[src/rtl/arf062b064e1r1w0cbbehsaa4acw_rd_pkg.sv]
// Shared constants and types for the register-file read port.
package arf062b064e1r1w0cbbehsaa4acw_rd_pkg;

  localparam int ENTRIES  = 62;
  localparam int DWIDTH   = 64;
  localparam int AWIDTH   = 6;
  localparam int OQ_DEPTH = 4;
  localparam int PTR_W    = $clog2(OQ_DEPTH);
  localparam int CNT_W    = $clog2(OQ_DEPTH + 1);

  typedef struct packed {
    logic              err;
    logic [DWIDTH-1:0] data;
  } rd_rsp_t;

  typedef logic [PTR_W-1:0] oq_ptr_t;
  typedef logic [CNT_W-1:0] oq_cnt_t;

endpackage

[src/rtl/arf062b064e1r1w0cbbehsaa4acw_rsp_fifo.sv]
// Flop-based response FIFO; the head is read straight from the storage flops.
module arf062b064e1r1w0cbbehsaa4acw_rsp_fifo
  import arf062b064e1r1w0cbbehsaa4acw_rd_pkg::*;
#(
  parameter int DEPTH = OQ_DEPTH
) (
  input  logic    clk,
  input  logic    rst_n,
  input  logic    push,
  input  rd_rsp_t push_data,
  input  logic    pop,
  output rd_rsp_t head,
  output oq_cnt_t count
);

  rd_rsp_t mem [DEPTH];
  oq_ptr_t wr_ptr;
  oq_ptr_t rd_ptr;

  always_ff @(posedge clk or negedge rst_n) begin
    if (!rst_n) begin
      for (int i = 0; i < DEPTH; i++) mem[i] <= '0;
      wr_ptr <= '0;
      rd_ptr <= '0;
      count  <= '0;
    end else begin
      if (push) begin
        mem[wr_ptr] <= push_data;
        wr_ptr      <= wr_ptr + 1'b1;
      end
      if (pop) rd_ptr <= rd_ptr + 1'b1;
      case ({push, pop})
        2'b10:   count <= count + 1'b1;
        2'b01:   count <= count - 1'b1;
        default: count <= count;
      endcase
    end
  end

  assign head = mem[rd_ptr];

  a_no_overflow:  assert property (@(posedge clk) disable iff (!rst_n)
                                   !(push && count == CNT_W'(DEPTH)));
  a_no_underflow: assert property (@(posedge clk) disable iff (!rst_n)
                                   !(pop && count == '0));

endmodule

[src/rtl/arf062b064e1r1w0cbbehsaa4acw_rd_port.sv]
// Read port: request handshake, one-cycle array access stage with write
// forwarding and range check, then a credit-limited response queue.
module arf062b064e1r1w0cbbehsaa4acw_rd_port
  import arf062b064e1r1w0cbbehsaa4acw_rd_pkg::*;
(
  input  logic              clk,
  input  logic              rst_n,
  input  logic              rd_req_vld,
  input  logic [AWIDTH-1:0] rd_req_addr,
  output logic              rd_req_rdy,
  output logic [AWIDTH-1:0] arr_rd_addr,
  input  logic [DWIDTH-1:0] arr_rd_data,
  input  logic              wr_en,
  input  logic [AWIDTH-1:0] wr_addr,
  input  logic [DWIDTH-1:0] wr_data,
  output logic              rd_rsp_vld,
  output logic [DWIDTH-1:0] rd_rsp_data,
  output logic              rd_rsp_err,
  input  logic              rd_rsp_rdy
);

  logic              s1_vld;
  logic [AWIDTH-1:0] s1_addr;
  logic              rdy_en;
  logic              accept;
  logic              s1_illegal;
  logic              fwd;
  logic              pop;
  logic [CNT_W:0]    credit_use;
  oq_cnt_t           q_count;
  rd_rsp_t           s1_rsp;
  rd_rsp_t           head;

  // rdy_en keeps the port closed until the first edge after reset release.
  assign credit_use = {1'b0, q_count} + {{CNT_W{1'b0}}, s1_vld};
  assign rd_req_rdy = rdy_en && (credit_use < (CNT_W + 1)'(OQ_DEPTH));
  assign accept     = rd_req_vld && rd_req_rdy;

  always_ff @(posedge clk or negedge rst_n) begin
    if (!rst_n) begin
      rdy_en  <= 1'b0;
      s1_vld  <= 1'b0;
      s1_addr <= '0;
    end else begin
      rdy_en <= 1'b1;
      s1_vld <= accept;
      if (accept) s1_addr <= rd_req_addr;
    end
  end

  assign arr_rd_addr = s1_addr;

  // A write landing this cycle is not yet in the array, so bypass it.
  assign s1_illegal = s1_addr >= AWIDTH'(ENTRIES);
  assign fwd        = wr_en && (wr_addr == s1_addr) && !s1_illegal;

  always_comb begin
    s1_rsp.err  = s1_illegal;
    s1_rsp.data = arr_rd_data;
    if (s1_illegal) s1_rsp.data = '0;
    else if (fwd)   s1_rsp.data = wr_data;
  end

  assign rd_rsp_vld = (q_count != '0);
  assign pop        = rd_rsp_vld && rd_rsp_rdy;

  arf062b064e1r1w0cbbehsaa4acw_rsp_fifo #(.DEPTH(OQ_DEPTH)) u_rsp_fifo (
    .clk       (clk),
    .rst_n     (rst_n),
    .push      (s1_vld),
    .push_data (s1_rsp),
    .pop       (pop),
    .head      (head),
    .count     (q_count)
  );

  assign rd_rsp_data = head.data;
  assign rd_rsp_err  = head.err;

endmodule
[config.mk]
export PLATFORM = ihp-sg13g2
export DESIGN_NAME = arf062b064e1r1w0cbbehsaa4acw_rd_port
export DESIGN_NICKNAME = d
export VERILOG_FILES = /design/src/rtl/arf062b064e1r1w0cbbehsaa4acw_rd_pkg.sv /design/src/rtl/arf062b064e1r1w0cbbehsaa4acw_rsp_fifo.sv /design/src/rtl/arf062b064e1r1w0cbbehsaa4acw_rd_port.sv
export SDC_FILE = /design/constraint.sdc
export NUM_CORES = 1
export LEC_CHECK = 0
export ABC_AREA = 1
export BUFFER_PORTS_ARGS = -buffer_cell sg13g2_buf_2
export CAP_MARGIN = 20
export CORE_MARGIN = 20
export CORE_UTILIZATION = 45
export CTS_CLUSTER_DIAMETER = 80
export DETAILED_ROUTE_END_ITERATION = 7
export PLACE_DENSITY = 0.77
export REMOVE_ABC_BUFFERS = 1
export SLEW_MARGIN = 20
export SYNTH_ARGS = -nofsm -noshare
export SYNTH_HDL_FRONTEND = slang
export SYNTH_SLANG_ARGS = --single-unit
export TNS_END_PERCENT = 5
[constraint.sdc]
create_clock -name clk -period 1.5 [get_ports clk]
set_input_delay 0.225 -clock clk [delete_from_list [all_inputs] [get_ports clk]]
set_output_delay 0.225 -clock clk [all_outputs]
set_load 0.1 [all_outputs]
[ihp-sg13g2_excerpts/config.mk]
# From ihp-sg13g2/config.mk (excerpt)
# A value set with ?= is a default, which the design's own settings replace.
export DONT_USE_CELLS += \
sg13g2_lgcp_1 \
sg13g2_sighold \
sg13g2_slgcp_1 \
sg13g2_dfrbp_2
export MIN_ROUTING_LAYER    ?= Metal2
export MAX_ROUTING_LAYER    ?= Metal5
[ihp-sg13g2_excerpts/tech.lef]
# From ihp-sg13g2/lef/sg13g2_tech.lef (excerpt)
LAYER Metal2
  TYPE ROUTING ;
  DIRECTION VERTICAL ;
  PITCH 0.48 ;
  WIDTH 0.20 ;
END Metal2
LAYER Metal3
  TYPE ROUTING ;
  DIRECTION HORIZONTAL ;
  PITCH 0.42 ;
  WIDTH 0.20 ;
END Metal3
LAYER Metal4
  TYPE ROUTING ;
  DIRECTION VERTICAL ;
  PITCH 0.48 ;
  WIDTH 0.20 ;
END Metal4
LAYER Metal5
  TYPE ROUTING ;
  DIRECTION HORIZONTAL ;
  PITCH 0.42 ;
  WIDTH 0.20 ;
END Metal5
# From ihp-sg13g2/lef/sg13g2_stdcell.lef (excerpt)
SITE CoreSite
  CLASS CORE ;
  SIZE 0.48 BY 3.78 ;
END CoreSite
[ihp-sg13g2_excerpts/setRC.tcl]
# From ihp-sg13g2/setRC.tcl (excerpt)
# Resistance in kohm and capacitance in pF, per um of wire. Final timing uses extracted values instead.
set_layer_rc -layer Metal2 -resistance 2.53519E-03 -capacitance 1.69121E-04
set_layer_rc -layer Metal3 -resistance 1.54329E-03 -capacitance 1.82832E-04
set_layer_rc -layer Metal4 -resistance 6.31424E-04 -capacitance 1.66454E-04
set_layer_rc -layer Metal5 -resistance 6.84051E-04 -capacitance 8.57431E-05
set_wire_rc -signal -resistance 2.07259E-03 -capacitance 1.73072E-04
set_wire_rc -clock -resistance 2.48603E-03 -capacitance 1.44812E-04
[ihp-sg13g2_excerpts/cells.lib]
/* Excerpt of the cell library that the flow read, with its values unchanged. Cells: for some kinds
   of gate, the type with the most instances after synthesis of run 1. It also covers part of the
   worst setup path after layout of run 1. Some of that path's arcs have their delay table, in full.
   Of an arc's conditions, only those that set its delay on the path are kept. Other cells,
   attributes and tables are omitted. */
/* ihp-sg13g2/lib/sg13g2_stdcell_typ_1p20V_25C.lib */
library (sg13g2_stdcell_typ_1p20V_25C) {
  delay_model : table_lookup;
  capacitive_load_unit (1,pf);
  leakage_power_unit : "1pW";
  time_unit : "1ns";
  voltage_unit : "1V";
  input_threshold_pct_fall : 50;
  input_threshold_pct_rise : 50;
  nom_temperature : 25;
  nom_voltage : 1.2;
  output_threshold_pct_fall : 50;
  output_threshold_pct_rise : 50;
  slew_lower_threshold_pct_fall : 20;
  slew_lower_threshold_pct_rise : 20;
  slew_upper_threshold_pct_fall : 80;
  slew_upper_threshold_pct_rise : 80;
  operating_conditions (sg13g2_stdcell_typ_1p20V_25C) {
    process : 1;
    temperature : 25;
    voltage : 1.2;
  }
  lu_table_template (TIMING_DELAY_7x7ds1) {
    variable_1 : input_net_transition;
    variable_2 : total_output_net_capacitance;
  }
  cell (sg13g2_a21oi_1) {
    area : 9.072;
    cell_leakage_power : 114.477;
    pin (Y) {
      direction : "output";
      function : "!((A1*A2)+B1)";
    }
    pin (A1) {
      direction : "input";
      capacitance : 0.00301392;
    }
    pin (A2) {
      direction : "input";
      capacitance : 0.00304949;
    }
    pin (B1) {
      direction : "input";
      capacitance : 0.00287829;
    }
  }
  cell (sg13g2_a22oi_1) {
    area : 10.8486;
    pin (Y) {
      direction : "output";
      function : "!((A1*A2)+(B1*B2))";
      timing () {
        related_pin : "B1";
        timing_sense : negative_unate;
        timing_type : combinational;
        when : "(A1 * !A2)";
        cell_rise (TIMING_DELAY_7x7ds1) {
          index_1 ("0.0186, 0.0966, 0.174, 0.3294, 0.6408, 1.263, 2.5074");
          index_2 ("0.001, 0.0234, 0.039, 0.0648, 0.108, 0.18, 0.3");
          values ( \
            "0.0570122, 0.189285, 0.279486, 0.428416, 0.677611, 1.09264, 1.78424", \
            "0.0875936, 0.225227, 0.315707, 0.46484, 0.714441, 1.12967, 1.82213", \
            "0.108453, 0.259634, 0.350844, 0.499918, 0.749359, 1.16515, 1.85599", \
            "0.1374, 0.321113, 0.41991, 0.572738, 0.822456, 1.23777, 1.92887", \
            "0.176961, 0.416226, 0.535882, 0.70812, 0.969771, 1.38781, 2.07851", \
            "0.227735, 0.547114, 0.701041, 0.916426, 1.22169, 1.67299, 2.37297", \
            "0.292571, 0.718108, 0.926576, 1.20906, 1.60081, 2.14383, 2.92616" \
          );
        }
      }
    }
    pin (A1) {
      direction : "input";
      capacitance : 0.00310361;
    }
    pin (A2) {
      direction : "input";
      capacitance : 0.00309569;
    }
    pin (B1) {
      direction : "input";
      capacitance : 0.00303787;
    }
    pin (B2) {
      direction : "input";
      capacitance : 0.00301539;
    }
  }
  cell (sg13g2_buf_8) {
    area : 23.5872;
    pin (X) {
      direction : "output";
      function : "A";
      timing () {
        related_pin : "A";
        timing_sense : positive_unate;
        timing_type : combinational;
        cell_rise (TIMING_DELAY_7x7ds1) {
          index_1 ("0.0186, 0.0966, 0.174, 0.3294, 0.6408, 1.263, 2.5074");
          index_2 ("0.001, 0.1872, 0.312, 0.5184, 0.864, 1.44, 2.4");
          values ( \
            "0.0558704, 0.128711, 0.172578, 0.244419, 0.365035, 0.565099, 0.898737", \
            "0.0936785, 0.167695, 0.211413, 0.283443, 0.403843, 0.604508, 0.938082", \
            "0.118276, 0.194256, 0.23788, 0.309986, 0.430223, 0.630608, 0.964049", \
            "0.153844, 0.234287, 0.277558, 0.348997, 0.468887, 0.668695, 1.00243", \
            "0.202884, 0.292883, 0.335451, 0.406911, 0.526009, 0.725633, 1.05896", \
            "0.269509, 0.377137, 0.419155, 0.489546, 0.608051, 0.806617, 1.13888", \
            "0.359444, 0.487487, 0.536873, 0.606497, 0.725066, 0.923544, 1.25452" \
          );
        }
      }
    }
    pin (A) {
      direction : "input";
      capacitance : 0.00856578;
    }
  }
  cell (sg13g2_dfrbpq_1) {
    area : 48.9888;
    cell_leakage_power : 510.516;
    pin (Q) {
      direction : "output";
      function : "IQ";
    }
    pin (CLK) {
      direction : "input";
      capacitance : 0.00276968;
    }
    pin (D) {
      direction : "input";
      capacitance : 0.00141962;
    }
    pin (RESET_B) {
      direction : "input";
      capacitance : 0.00508666;
    }
    ff (IQ,IQN) {
      clear : "RESET_B'";
      clocked_on : "CLK";
      next_state : "D";
    }
  }
  cell (sg13g2_dfrbpq_2) {
    area : 50.8032;
    pin (Q) {
      direction : "output";
      function : "IQ";
      timing () {
        related_pin : "CLK";
        timing_sense : non_unate;
        timing_type : rising_edge;
        cell_rise (TIMING_DELAY_7x7ds1) {
          index_1 ("0.0186, 0.0966, 0.174, 0.3294, 0.6408, 1.263, 2.5074");
          index_2 ("0.001, 0.0468, 0.078, 0.1296, 0.216, 0.36, 0.6");
          values ( \
            "0.167479, 0.239245, 0.282804, 0.354412, 0.474129, 0.673521, 1.006", \
            "0.205028, 0.276785, 0.320311, 0.392013, 0.511729, 0.711206, 1.04357", \
            "0.230715, 0.302456, 0.345941, 0.417511, 0.537241, 0.736556, 1.0695", \
            "0.269105, 0.340814, 0.384362, 0.455974, 0.575667, 0.774967, 1.10725", \
            "0.3243, 0.396061, 0.439583, 0.511148, 0.630938, 0.830225, 1.16242", \
            "0.400433, 0.47233, 0.515871, 0.587529, 0.707205, 0.906748, 1.23883", \
            "0.502744, 0.575123, 0.618683, 0.690349, 0.810033, 1.00941, 1.34157" \
          );
        }
      }
    }
    pin (CLK) {
      direction : "input";
      capacitance : 0.00277906;
    }
    pin (D) {
      direction : "input";
      capacitance : 0.00142328;
    }
    pin (RESET_B) {
      direction : "input";
      capacitance : 0.00513072;
    }
    ff (IQ,IQN) {
      clear : "RESET_B'";
      clocked_on : "CLK";
      next_state : "D";
    }
  }
  cell (sg13g2_nand2_1) {
    area : 7.2576;
    cell_leakage_power : 81.2456;
    pin (Y) {
      direction : "output";
      function : "!(A*B)";
    }
    pin (A) {
      direction : "input";
      capacitance : 0.00288593;
    }
    pin (B) {
      direction : "input";
      capacitance : 0.00297812;
    }
  }
}
**Use of the excerpt's cells after synthesis of run 1**

Cells by type:

| cell | count | total area (µm²) |
|---|---|---|
| nand2_1 | 726 | 5269.0 |
| dfrbpq_1 | 275 | 13471.9 |
| a21oi_1 | 139 | 1261.0 |
| a22oi_1 | 65 | 705.2 |
| buf_8 | 16 | 377.4 |
| other types (20) | 579 | 5357.9 |
| all cells | 1800 | 26442.4 |

**Worst setup path after layout of run 1, arc by arc**

Extracted parasitics: loads include the wires, and delays are computed at the effective capacitance, not at the whole load.

- Path type: flip-flop to output port
- Clock arrival at the launching flip-flop: 0.2999 ns

Arcs:

| cell | arc | edge in and out | wire delay to the input (ns) | input slew (ns) | fanout | load (pF) | arc delay (ns) |
|---|---|---|---|---|---|---|---|
| dfrbpq_2 | CLK->Q | rise->rise | 0.0000 | 0.0240 | 4 | 0.0661 | 0.2674 |
| buf_8 | A->X | rise->rise | 0.0019 | 0.1402 | 7 | 0.0576 | 0.1297 |
| buf_16 | A->X | rise->rise | 0.0019 | 0.0451 | 6 | 0.0577 | 0.0795 |
| buf_16 | A->X | rise->rise | 0.0019 | 0.0286 | 6 | 0.0378 | 0.0680 |
| a21oi_2 | A1->Y | rise->fall | 0.0007 | 0.0234 | 1 | 0.0040 | 0.0444 |
| a22oi_1 | B1->Y | fall->rise | 0.0000 | 0.0362 | 1 | 0.0310 | 0.2408 |
| buf_16 | A->X | rise->rise | 0.0009 | 0.2857 | 1 | 0.1030 | 0.1648 |

- Arrival time: 1.3036 ns
- Required time: 1.2750 ns
- Slack: -0.0286 ns

==> results of run 1 <==
==> repair_timing <==
item / in CTS / in global routing
gates resized for setup: 138 / 39
pin swaps: 31 / 29
setup endpoints to repair: 65 / 146
setup buffers: 4 / 0
cloned: 0 / 0
hold buffers: 0 / 0
==> synthesized netlist by cell type (all sizes together) <==
cell	instances
nand2	788
nand3	321
dfrbpq	275
buf	151
a21oi	139
a22oi	65
inv	19
nor2	16
o21ai	6
nand2b	5
nor3	5
xnor2	5
mux2	2
nor2b	1
tiehi	1
xor2	1
==> worst max-delay path, stage by stage (launching register included) <==
cell,delay (ps)
dfrbpq_2,270
buf_8,130
buf_16,80
buf_16,70
a21oi_2,40
a22oi_1,240
buf_16,160
==> stage by stage <==
step | hold WS (ps) | cells | worst slack, ps
after detailed placement | 283.6 | 2174 | 28.39
after floorplan | 271.5 | 1649 | -2472
after global placement | 281.6 | 2174 | 42.58
after CTS | 67.06 | 2229 | -57.66
final | 98.18 | 2229 | -28.61
after global routing | 66.99 | 2229 | -107.8
==> final cells by class <==
| cell class | instances | area (sq um) |
|---|---|---|
| repair buffers | 529 | 8018 |
| clock inverters | 2 | 16.33 |
| multi-input cells | 1354 | 11400 |
| tie cells | 1 | 7.258 |
| fillers | 2870 | 22530 |
| inverters | 19 | 134.3 |
| clock buffers | 49 | 2027 |
| flip-flops and latches | 275 | 13480 |
==> logic make-up (layout without fill, tap and decap cells) <==
group | after synthesis | after routing | share of synthesized area, %
buffers and inverters | 170 | 599 | 6.519
AND/OR/NAND/NOR | 1136 | 1136 | 34.40
XOR/XNOR | 6 | 6 | 0.3294
flip-flops | 275 | 275 | 50.95
multiplexers | 2 | 2 | 0.1372
AO/OA/AOI/OAI | 210 | 210 | 7.642
other | 1 | 1 | 0.02745
==> flip-flops by register name, indices dropped and copies added, names as in the netlist <==
| register | flops |
|---|---|
| arr_rd_addr | 6 |
| rdy_en | 1 |
| s1_vld | 1 |
| u_rsp_fifo.count | 3 |
| u_rsp_fifo.mem | 260 |
| u_rsp_fifo.rd_ptr | 2 |
| u_rsp_fifo.wr_ptr | 2 |
==> power by group through the flow <==
stage | sequential [mW] | clock, mW | combinational (mW)
global route | 16.4 | 6.80 | 24.0
CTS | 16.1 | 6.54 | 22.6
global placement | 16.0 | 0 | 21.0
floorplan | 16.2 | 0 | 10.4
finish | 16.2 | 6.54 | 22.8
detailed placement | 16.1 | 0 | 21.3
==> worst paths after layout <==
path | to
hold reg to reg | u_rsp_fifo.mem[100]
setup / recovery | rd_rsp_data[23]
min in group asynchronous | u_rsp_fifo.mem[17]
hold / removal | arr_rd_addr[0]
max in group asynchronous | u_rsp_fifo.mem[161]
setup reg to reg | u_rsp_fifo.mem[10]
==> per-layer routing <==
metal	GRT usage, %	vias to the layer above	share of wire, %
Metal5	0	-	0.060
Metal4	0.5907	4	5.4
Metal3	16.08	533	43
Metal2	27.34	6629	52
Metal1	-	7019	-
==> metrics.cfg, run 1 <==
[status]
status=finished with violations
violations=negative setup slack

[power]
p_leak_nw=1734
power_switching_mw=16.15
power_density_nw_per_um2=1298
swShare_pct=35.45
ir_drop_mv=30.12
p_clk_share_pct=14.4
p_int_mw=29.40
pwr-share-seq_pct=35.5
combPwrFrac_pct=50.1
totalPowerFinal_mw=45.54

[timing]
fmax_mhz=654.2
worst_clock_skew_ps=7.209
setup_viol=7
tightest_slew_ps=318.5
fin_setup_tns_ps=-64.26
period_needed_ps=1529
fin_ws_ps=-28.61
drv_fanout=0
max_slew_margin_pct=87.30
rsz0062_at_grt=yes
final_hold_viol_count=0
maxSlewViolCount=0
timing.final.crit_share_pct=101.9

[synth]
avgSynthCellArea_sq_um=14.69
synth_area_leaders=dfrbpq_1, nand2_1, nand3_1
yosys_warnings=1
yosysTopAreaCell=dfrbpq_1
synth.yosys.seq_area_share_pct=50.95
yosys.area.top_type_share_pct=50.95
syn-cell-area_sq_um=26440
ys_ff_latch=275
synthCells=1800
synthDistinctLibCells=25

[cells_and_area]
syn2layout_area_growth_pct=32.64
layout_commonest_cell=nand2_1
diodes=0
drive_above_1_share_pct=22.97
fin_nets=2369
post-route-cell-area_sq_um=35080
final_util_pct=60.88
final_cell_mix=nand2_1, nand3_1, dfrbpq_1

[global_route]
grt_first_pass_wirelength_um=101700
grt_pass1_vias=14130
grt_use_total_pct=10.69
grt_max_degree=9
antenna_found_initial=0
overflow=0

[drt]
metal3_length_um=28390
vias_per_cell=6.364
metal4_length_um=3584
vias=14190
ant_nets=0
wl_per_cell_um=29.83
wirelength_um=66490
drt-initial-drc-count=808
drc=0
dr.pass1.iters=5
drt-metal2-wl_um=34480

[placed_design]
port_buffers=217
placed_cell_area_sq_um=31920
gp_congestion=0.5493
dp.final_hpwl_um=49160

[floorplanning]
nWellTaps=0
placementRows=63
dieArea_sq_um=79760
core_area_sq_um=57610
num_io_pins=218
die_w_um=282.4
die_height_um=282.4
start_util_pct=45.90

[clock_network]
h-tree-depth=3
clkTransAtPathRegs_ps=20
clock_sinks=275
worstSkewPairLatency_ps=310
cts_buffer_depth=3
cts_tree=done
numCtsBuffers=44
ctsRootBufferMaster=buf_8

[critical_path]
worstPathRequired_ps=1270
ff2ff_setup_slack_ps=90
cp-end-kind=output port
rr_startpoint=u_rsp_fifo.wr_ptr[0]
crit_start=u_rsp_fifo.rd_ptr[0]
critPathLaunchType=flip-flop
r2r_cells=7
crit_type=flip-flop to output port
cp.arrival_ps=1300
cp_max_fo=7

[worst_hold_path]
min_from=rd_req_addr[0]
hold_depth=3
hold_path_class=primary input to flip-flop

[flow_run]
cap_violations=0

(Power assumes the default switching activity.)
==> inputs of run 2 (changes only) <==
- clock period: 1.5 -> 1.6 ns (I/O delays scaled with it)
==> run 2 against run 1 <==
The flow now finishes without violations; sequential power is 7% lower; setup slack gained 60 ps; combinational power decreased by 7%; clock skew decreased by 1.4 ps; flip-flop and latch count did not move; total power shrank 6.9%; worst hold slack improved by 15 ps; critical endpoint is now rd_rsp_data[7]; largest cell class unchanged; largest power group unchanged.
==> metrics.cfg, run 2 (synthesized netlist as in run 1, its figures left out) <==
[status]
status=completed  ; was finished with violations

[placed_design]
gp_congestion=0.5455  ; was 0.5493
post-place-ws_ps=-6.352  ; was 28.39 ps
port_buffers=217  ; unchanged
placed_cell_area_sq_um=31670  ; was 31920 sq um
dp.final_hpwl_um=50290  ; was 49160 um

[cells_and_area]
post-route-cell-area_sq_um=34660  ; was 35080 sq um
diodes=0  ; unchanged
largest_reg_flops=260  ; unchanged
layout_commonest_cell=nand2_1  ; unchanged
top_register=u_rsp_fifo.mem  ; unchanged
fin_nets=2371  ; was 2369
final_cell_mix=nand2_1, nand3_1, dfrbpq_1  ; unchanged
syn2layout_area_growth_pct=31.05  ; was 32.64%
fillCellCount=2912  ; was 2870
drive_above_1_share_pct=21.16  ; was 22.97%

[drt]
ant_nets=0  ; unchanged
metal3_length_um=28730  ; was 28390 um
dr.pass1.iters=5  ; unchanged
vias_per_cell=6.353  ; was 6.364
drt-metal2-wl_um=34910  ; was 34480 um
wl_per_cell_um=30.02  ; was 29.83 um
metal4_length_um=3327  ; was 3584 um
drt-initial-drc-count=883  ; was 808
wirelength_um=66980  ; was 66490 um
drc=0  ; unchanged
vias=14170  ; was 14190

[floorplanning]
die_height_um=282.4  ; unchanged
placementRows=63  ; unchanged
nWellTaps=0  ; unchanged
start_util_pct=45.90  ; unchanged
core_area_sq_um=57610  ; unchanged
dieArea_sq_um=79760  ; unchanged
die_w_um=282.4  ; unchanged
num_io_pins=218  ; unchanged

[clock_network]
ctsRootBufferMaster=buf_8  ; unchanged
numCtsBuffers=44  ; unchanged
clock_sinks=275  ; unchanged
cts_buffer_depth=3  ; unchanged
clkTransAtPathRegs_ps=30  ; was 20 ps
worstSkewPairLatency_ps=310  ; about the same
cts_tree=done  ; unchanged
h-tree-depth=3  ; unchanged

[critical_path]
r2r_cells=8  ; was 7
crit_path_top_delay_cell=a22oi_1  ; was dfrbpq_2
cp_common_cell=buf_8  ; was buf_16
path_cells=buf_16, inv_16, buf_8, buf_8, buf_8, nand2_1, a22oi_1, buf_16  ; was buf_8, buf_16, buf_16, a21oi_2, a22oi_1, buf_16
crit_type=flip-flop to output port  ; unchanged
cp-end-kind=output port  ; unchanged
cp.arrival_ps=1330  ; was 1300 ps
worstPathRequired_ps=1360  ; was 1270 ps
critPathLaunchType=flip-flop  ; unchanged
r2r_end=u_rsp_fifo.mem[85]  ; was u_rsp_fifo.mem[10]
cp_max_fo=6  ; was 7
rr_startpoint=arr_rd_addr[1]  ; was u_rsp_fifo.wr_ptr[0]
ff2ff_setup_slack_ps=90  ; about the same
cpPeakStageDelay_ps=240  ; was 270 ps

[power]
p_leak_nw=1742  ; was 1734 nW
pwr-share-seq_pct=35.6  ; was 35.5%
p_int_mw=27.36  ; was 29.40 mW
power_switching_mw=15.03  ; was 16.15 mW
p_clk_share_pct=14.6  ; was 14.4%
combPwrFrac_pct=49.8  ; was 50.1%
ir_drop_mv=33.36  ; was 30.12 mV
swShare_pct=35.46  ; was 35.45%
power_density_nw_per_um2=1223  ; was 1298 nW/um^2
totalPowerFinal_mw=42.39  ; was 45.54 mW

[timing]
fin_setup_tns_ps=0  ; was -64.26 ps
timing.final.crit_share_pct=98.01
setup_viol=0  ; was 7
fin_ws_ps=31.89  ; was -28.61 ps
tightest_slew_ps=330.1  ; was 318.5 ps
max_slew_margin_pct=86.83  ; was 87.30%
rsz0062_at_grt=yes  ; unchanged
drv_fanout=0  ; unchanged
period_needed_ps=1568
worst_clock_skew_ps=5.793  ; was 7.209 ps
fmax_mhz=637.7
final_hold_viol_count=0  ; unchanged
maxSlewViolCount=0  ; unchanged

[global_route]
grt_pass1_vias=14040  ; was 14130
overflow=0  ; unchanged
grt_max_degree=9  ; unchanged
grt_use_total_pct=10.60  ; was 10.69%
grt_first_pass_wirelength_um=100300  ; was 101700 um
antenna_found_initial=0  ; unchanged

[worst_hold_path]
hold_path_class=primary input to flip-flop  ; unchanged
min_to=arr_rd_addr[3]  ; was arr_rd_addr[0]
min_from=rd_req_addr[3]  ; was rd_req_addr[0]
hold_depth=3  ; unchanged

[flow_run]
cap_violations=0  ; unchanged

## run 2: changes by cell type in the layout (fill, tap and decap cells not counted), sizes merged
cell	delta
buf	+3
inv	-1
## run 2: what timing repair did
item	in CTS	in global routing
resized for setup	87	60
hold buffers	0	0
hold endpoints to repair	0	0
setup endpoints to repair	65	75
pin swaps	27	21
setup buffers	4	5
## run 2: worst max-delay path by stage
stage / start / end / slack, ps / cells after the start
4_1_cts: u_rsp_fifo.rd_ptr[0] / rd_rsp_data[29] / -50 / 5
2_1_floorplan: u_rsp_fifo.wr_ptr[0] / u_rsp_fifo.mem[0] / -2370 / 5
3_3_place_gp: u_rsp_fifo.rd_ptr[0] / rd_rsp_data[44] / 30 / 6
6_report: u_rsp_fifo.rd_ptr[0] / rd_rsp_data[7] / 30 / 8
5_1_grt: u_rsp_fifo.rd_ptr[1] / rd_rsp_data[20] / -60 / 5
3_5_place_dp: u_rsp_fifo.rd_ptr[0] / rd_rsp_data[0] / -6 / 7
## run 2: critical path: cells and delay by family (launching register included)
family,cells,cell delay [ps]
AOI/OAI and AO/OA,1,240
buffers and inverters,6,510
DFF,1,200
and+or+nand+nor,1,60
## run 2: stage by stage
| step | utilization, % | std cells | hold slack (ps) |
|---|---|---|---|
| after detailed placement | 54.97 | 2172 | 283.8 |
| after floorplan | - | 1649 | 271.5 |
| final | 60.15 | 2231 | 112.7 |
| after CTS | 59.19 | 2226 | 82.20 |
| after global placement | 54.97 | 2172 | 281.3 |
| after global routing | 60.15 | 2231 | 76.22 |
## run 2: area by class of cell
type / count / area, sq um / area share (%)
Sequential cell: 275 / 13480 / 38.88
Multi-Input combinational cell: 1354 / 11270 / 32.51
Inverter: 19 / 147.0 / 0.4241
Clock inverter: 1 / 7.258 / 0.02094
Tie cell: 1 / 7.258 / 0.02094
Clock buffer: 50 / 2050 / 5.916
Timing Repair Buffer: 531 / 7700 / 22.22
## run 2: power groups by stage
| stage | Combinational [mW] | Sequential (mW) | Clock [mW] |
|---|---|---|---|
| 6_report | 21.1 | 15.1 | 6.19 |
| 5_1_grt | 22.2 | 15.3 | 6.41 |
| 4_1_cts | 20.4 | 15.1 | 6.18 |
| 3_5_place_dp | 19.8 | 15.1 | 0 |
| 3_3_place_gp | 19.6 | 15.0 | 0 |
| 2_1_floorplan | 9.76 | 15.2 | 0 |
## run 2: per-layer routing
layer,vias up,part of all wire [%],GRT usage (%)
Metal1,7024,-,-
Metal2,6623,52,26.67
Metal3,521,43,16.50
Metal4,6,5.0,0.3007
Metal5,-,0.015,0
==> inputs of run 3 (changes only) <==
- GPL_TIMING_DRIVEN: default -> 0
==> run 3 against run 2 <==
The flow now finishes with violations (negative setup slack); combinational power is 12% lower; via count is 3.4% higher; clock power is 0.8% higher; fmax is 3.9% lower; largest power group unchanged.
==> metrics.cfg, run 3 (synthesized netlist as in run 1, its figures left out) <==
[cells_and_area]
fillCellCount=3018  ; was 2912
syn2layout_area_growth_pct=29.10  ; was 31.05%
final_cell_mix=nand2_1, nand3_1, dfrbpq_1  ; unchanged
final_util_pct=59.26  ; was 60.15%
post-route-cell-area_sq_um=34140  ; was 34660 sq um
layout_commonest_cell=nand2_1  ; unchanged
drive_above_1_share_pct=23.83  ; was 21.16%
largest_reg_flops=260  ; unchanged
diodes=0  ; unchanged
top_register=u_rsp_fifo.mem  ; unchanged
fin_nets=2376  ; was 2371

[clock_network]
h-tree-depth=3  ; unchanged
numCtsBuffers=44  ; unchanged
clock_sinks=275  ; unchanged
ctsRootBufferMaster=buf_8  ; unchanged
ctsHoldBuffers=0  ; unchanged
cts_buffer_depth=3  ; unchanged
clkTransAtPathRegs_ps=30  ; about the same
cts_tree=done  ; unchanged
worstSkewPairLatency_ps=310  ; about the same

[critical_path]
cp_max_fo=8  ; was 6
worstPathRequired_ps=1360  ; about the same
cp.arrival_ps=1390  ; was 1330 ps
crit_type=flip-flop to output port  ; unchanged
r2r_end=u_rsp_fifo.mem[128]  ; was u_rsp_fifo.mem[85]
crit_start=u_rsp_fifo.rd_ptr[0]  ; unchanged
ff2ff_setup_slack_ps=60  ; was 90 ps
cp-end-kind=output port  ; unchanged
r2r_cells=9  ; was 8
rr_startpoint=arr_rd_addr[1]  ; unchanged
critPathLaunchType=flip-flop  ; unchanged

[timing]
period_needed_ps=1633  ; was 1568 ps
fin_ws_ps=-32.54  ; was 31.89 ps
drv_fanout=0  ; unchanged
timing.final.crit_share_pct=102.0  ; was 98.01%
worst_clock_skew_ps=9.183  ; was 5.793 ps
tightest_slew_ps=282.1  ; was 330.1 ps
setup_viol=6  ; was 0
maxSlewViolCount=0  ; unchanged
max_slew_margin_pct=88.75  ; was 86.83%
final_hold_viol_count=0  ; unchanged
fmax_mhz=612.5  ; was 637.7 MHz
rsz0062_at_grt=yes  ; unchanged

[drt]
drt-initial-drc-count=1111  ; was 883
vias=14660  ; was 14170
vias_per_cell=6.553  ; was 6.353
drc=0  ; unchanged
metal3_length_um=32450  ; was 28730 um
drt-metal2-wl_um=38400  ; was 34910 um
dr.pass1.iters=5  ; unchanged
metal4_length_um=4271  ; was 3327 um
ant_nets=0  ; unchanged
wl_per_cell_um=33.63  ; was 30.02 um
dr.max_layer_used=Metal5  ; unchanged
wirelength_um=75240  ; was 66980 um

[power]
ir_drop_mv=33.37  ; was 33.36 mV
pwr-share-seq_pct=37.8  ; was 35.6%
power_density_nw_per_um2=1170  ; was 1223 nW/um^2
p_clk_share_pct=15.6  ; was 14.6%
power_switching_mw=15.01  ; was 15.03 mW
p_int_mw=24.93  ; was 27.36 mW
swShare_pct=37.59  ; was 35.46%
combPwrFrac_pct=46.6  ; was 49.8%
p_leak_nw=1742  ; about the same

[status]
violations=negative setup slack
status=finished with violations  ; was completed

[placed_design]
port_buffers=217  ; unchanged
gp_congestion=0.5507  ; was 0.5455
placed_cell_area_sq_um=28900  ; was 31670 sq um
dp.final_hpwl_um=55330  ; was 50290 um

[worst_hold_path]
hold_depth=3  ; unchanged
min_to=arr_rd_addr[0]  ; was arr_rd_addr[3]
hold_path_class=primary input to flip-flop  ; unchanged
min_from=rd_req_addr[0]  ; was rd_req_addr[3]

[global_route]
grt_use_total_pct=12.02  ; was 10.60%
grt_pass1_vias=14600  ; was 14040
overflow=0  ; unchanged
antenna_found_initial=0  ; unchanged
grt_max_degree=9  ; unchanged
grt_first_pass_wirelength_um=111600  ; was 100300 um

[floorplanning]
num_io_pins=218  ; unchanged
die_height_um=282.4  ; unchanged
start_util_pct=45.90  ; unchanged
dieArea_sq_um=79760  ; unchanged
die_w_um=282.4  ; unchanged
nWellTaps=0  ; unchanged
placementRows=63  ; unchanged
core_area_sq_um=57610  ; unchanged

[flow_run]
cap_violations=0  ; unchanged

## run 3: cell count changes in the layout (fill, tap and decap cells not counted), moves of 6 or more
cell | before | now
buf_16 | 112 | 67
buf_4 | 14 | 37
buf_1 | 189 | 177
buf_8 | 47 | 98
nand2_2 | 66 | 96
buf_2 | 219 | 207
dfrbpq_2 | 2 | 8
nand2_1 | 722 | 692
dfrbpq_1 | 273 | 267
## run 3: how the worst max path moves through the flow
| stage | to | cells after the start |
|---|---|---|
| after floorplan | u_rsp_fifo.mem[0] | 5 |
| after global placement | u_rsp_fifo.mem[112] | 5 |
| after detailed placement | u_rsp_fifo.mem[126] | 22 |
| after CTS | rd_rsp_data[63] | 9 |
| after global routing | rd_rsp_data[63] | 9 |
| final | rd_rsp_data[44] | 6 |
## run 3: metal layers
layer / GRT usage (%) / vias to the layer above
Metal2: 30.46 / 7001
Metal3: 18.50 / 618
Metal4: 0.4135 / 10
Metal5: 0 / -
Metal1: - / 7031
## run 3: cell type report
| cell class | instances | area (sq um) | area share [%] |
|---|---|---|---|
| timing repair buffer | 536 | 7000 | 20.50 |
| clock inverter | 2 | 10.89 | 0.03189 |
| inverter | 19 | 176.0 | 0.5155 |
| tie | 1 | 7.258 | 0.02126 |
| multi-input combinational | 1354 | 11410 | 33.42 |
| clock buffer | 50 | 2050 | 6.005 |
| sequential | 275 | 13490 | 39.50 |
## run 3: worst max-delay path, cell delays in order, from the launching register on
cell and delay, ps:
dfrbpq_2 210, buf_8 100, buf_1 170, buf_4 180
a21oi_1 70, a22oi_1 190, buf_8 170
## run 3: metrics by stage
step	total power [mW]	cells	TNS (ps)	hold WS [ps]	setup WS, ps
final	39.94	2237	-98.72	117.0	-32.54
after global placement	27.37	1866	-2415440	281.6	-7382
after CTS	38.82	2228	-855.9	85.63	-77.60
after detailed placement	29.25	2155	-435000	283.6	-1964
after global routing	41.35	2237	-2621	85.90	-104.1
after floorplan	24.95	1649	-714940	271.5	-2372
## run 3: timing repair
| item | CTS | global route |
|---|---|---|
| setup buffers | 24 | 14 |
| pin swaps | 33 | 34 |
| setup endpoints to repair | 323 | 307 |
| gates cloned | 0 | 0 |
| gates resized for setup | 397 | 92 |
## run 3: power groups by stage
stage	combinational, mW	clock, mW	sequential [mW]
2_1_floorplan	9.76	0	15.2
4_1_cts	17.6	6.20	15.0
6_report	18.6	6.24	15.1
3_5_place_dp	14.2	0	15.0
5_1_grt	19.6	6.44	15.3
3_3_place_gp	12.0	0	15.4
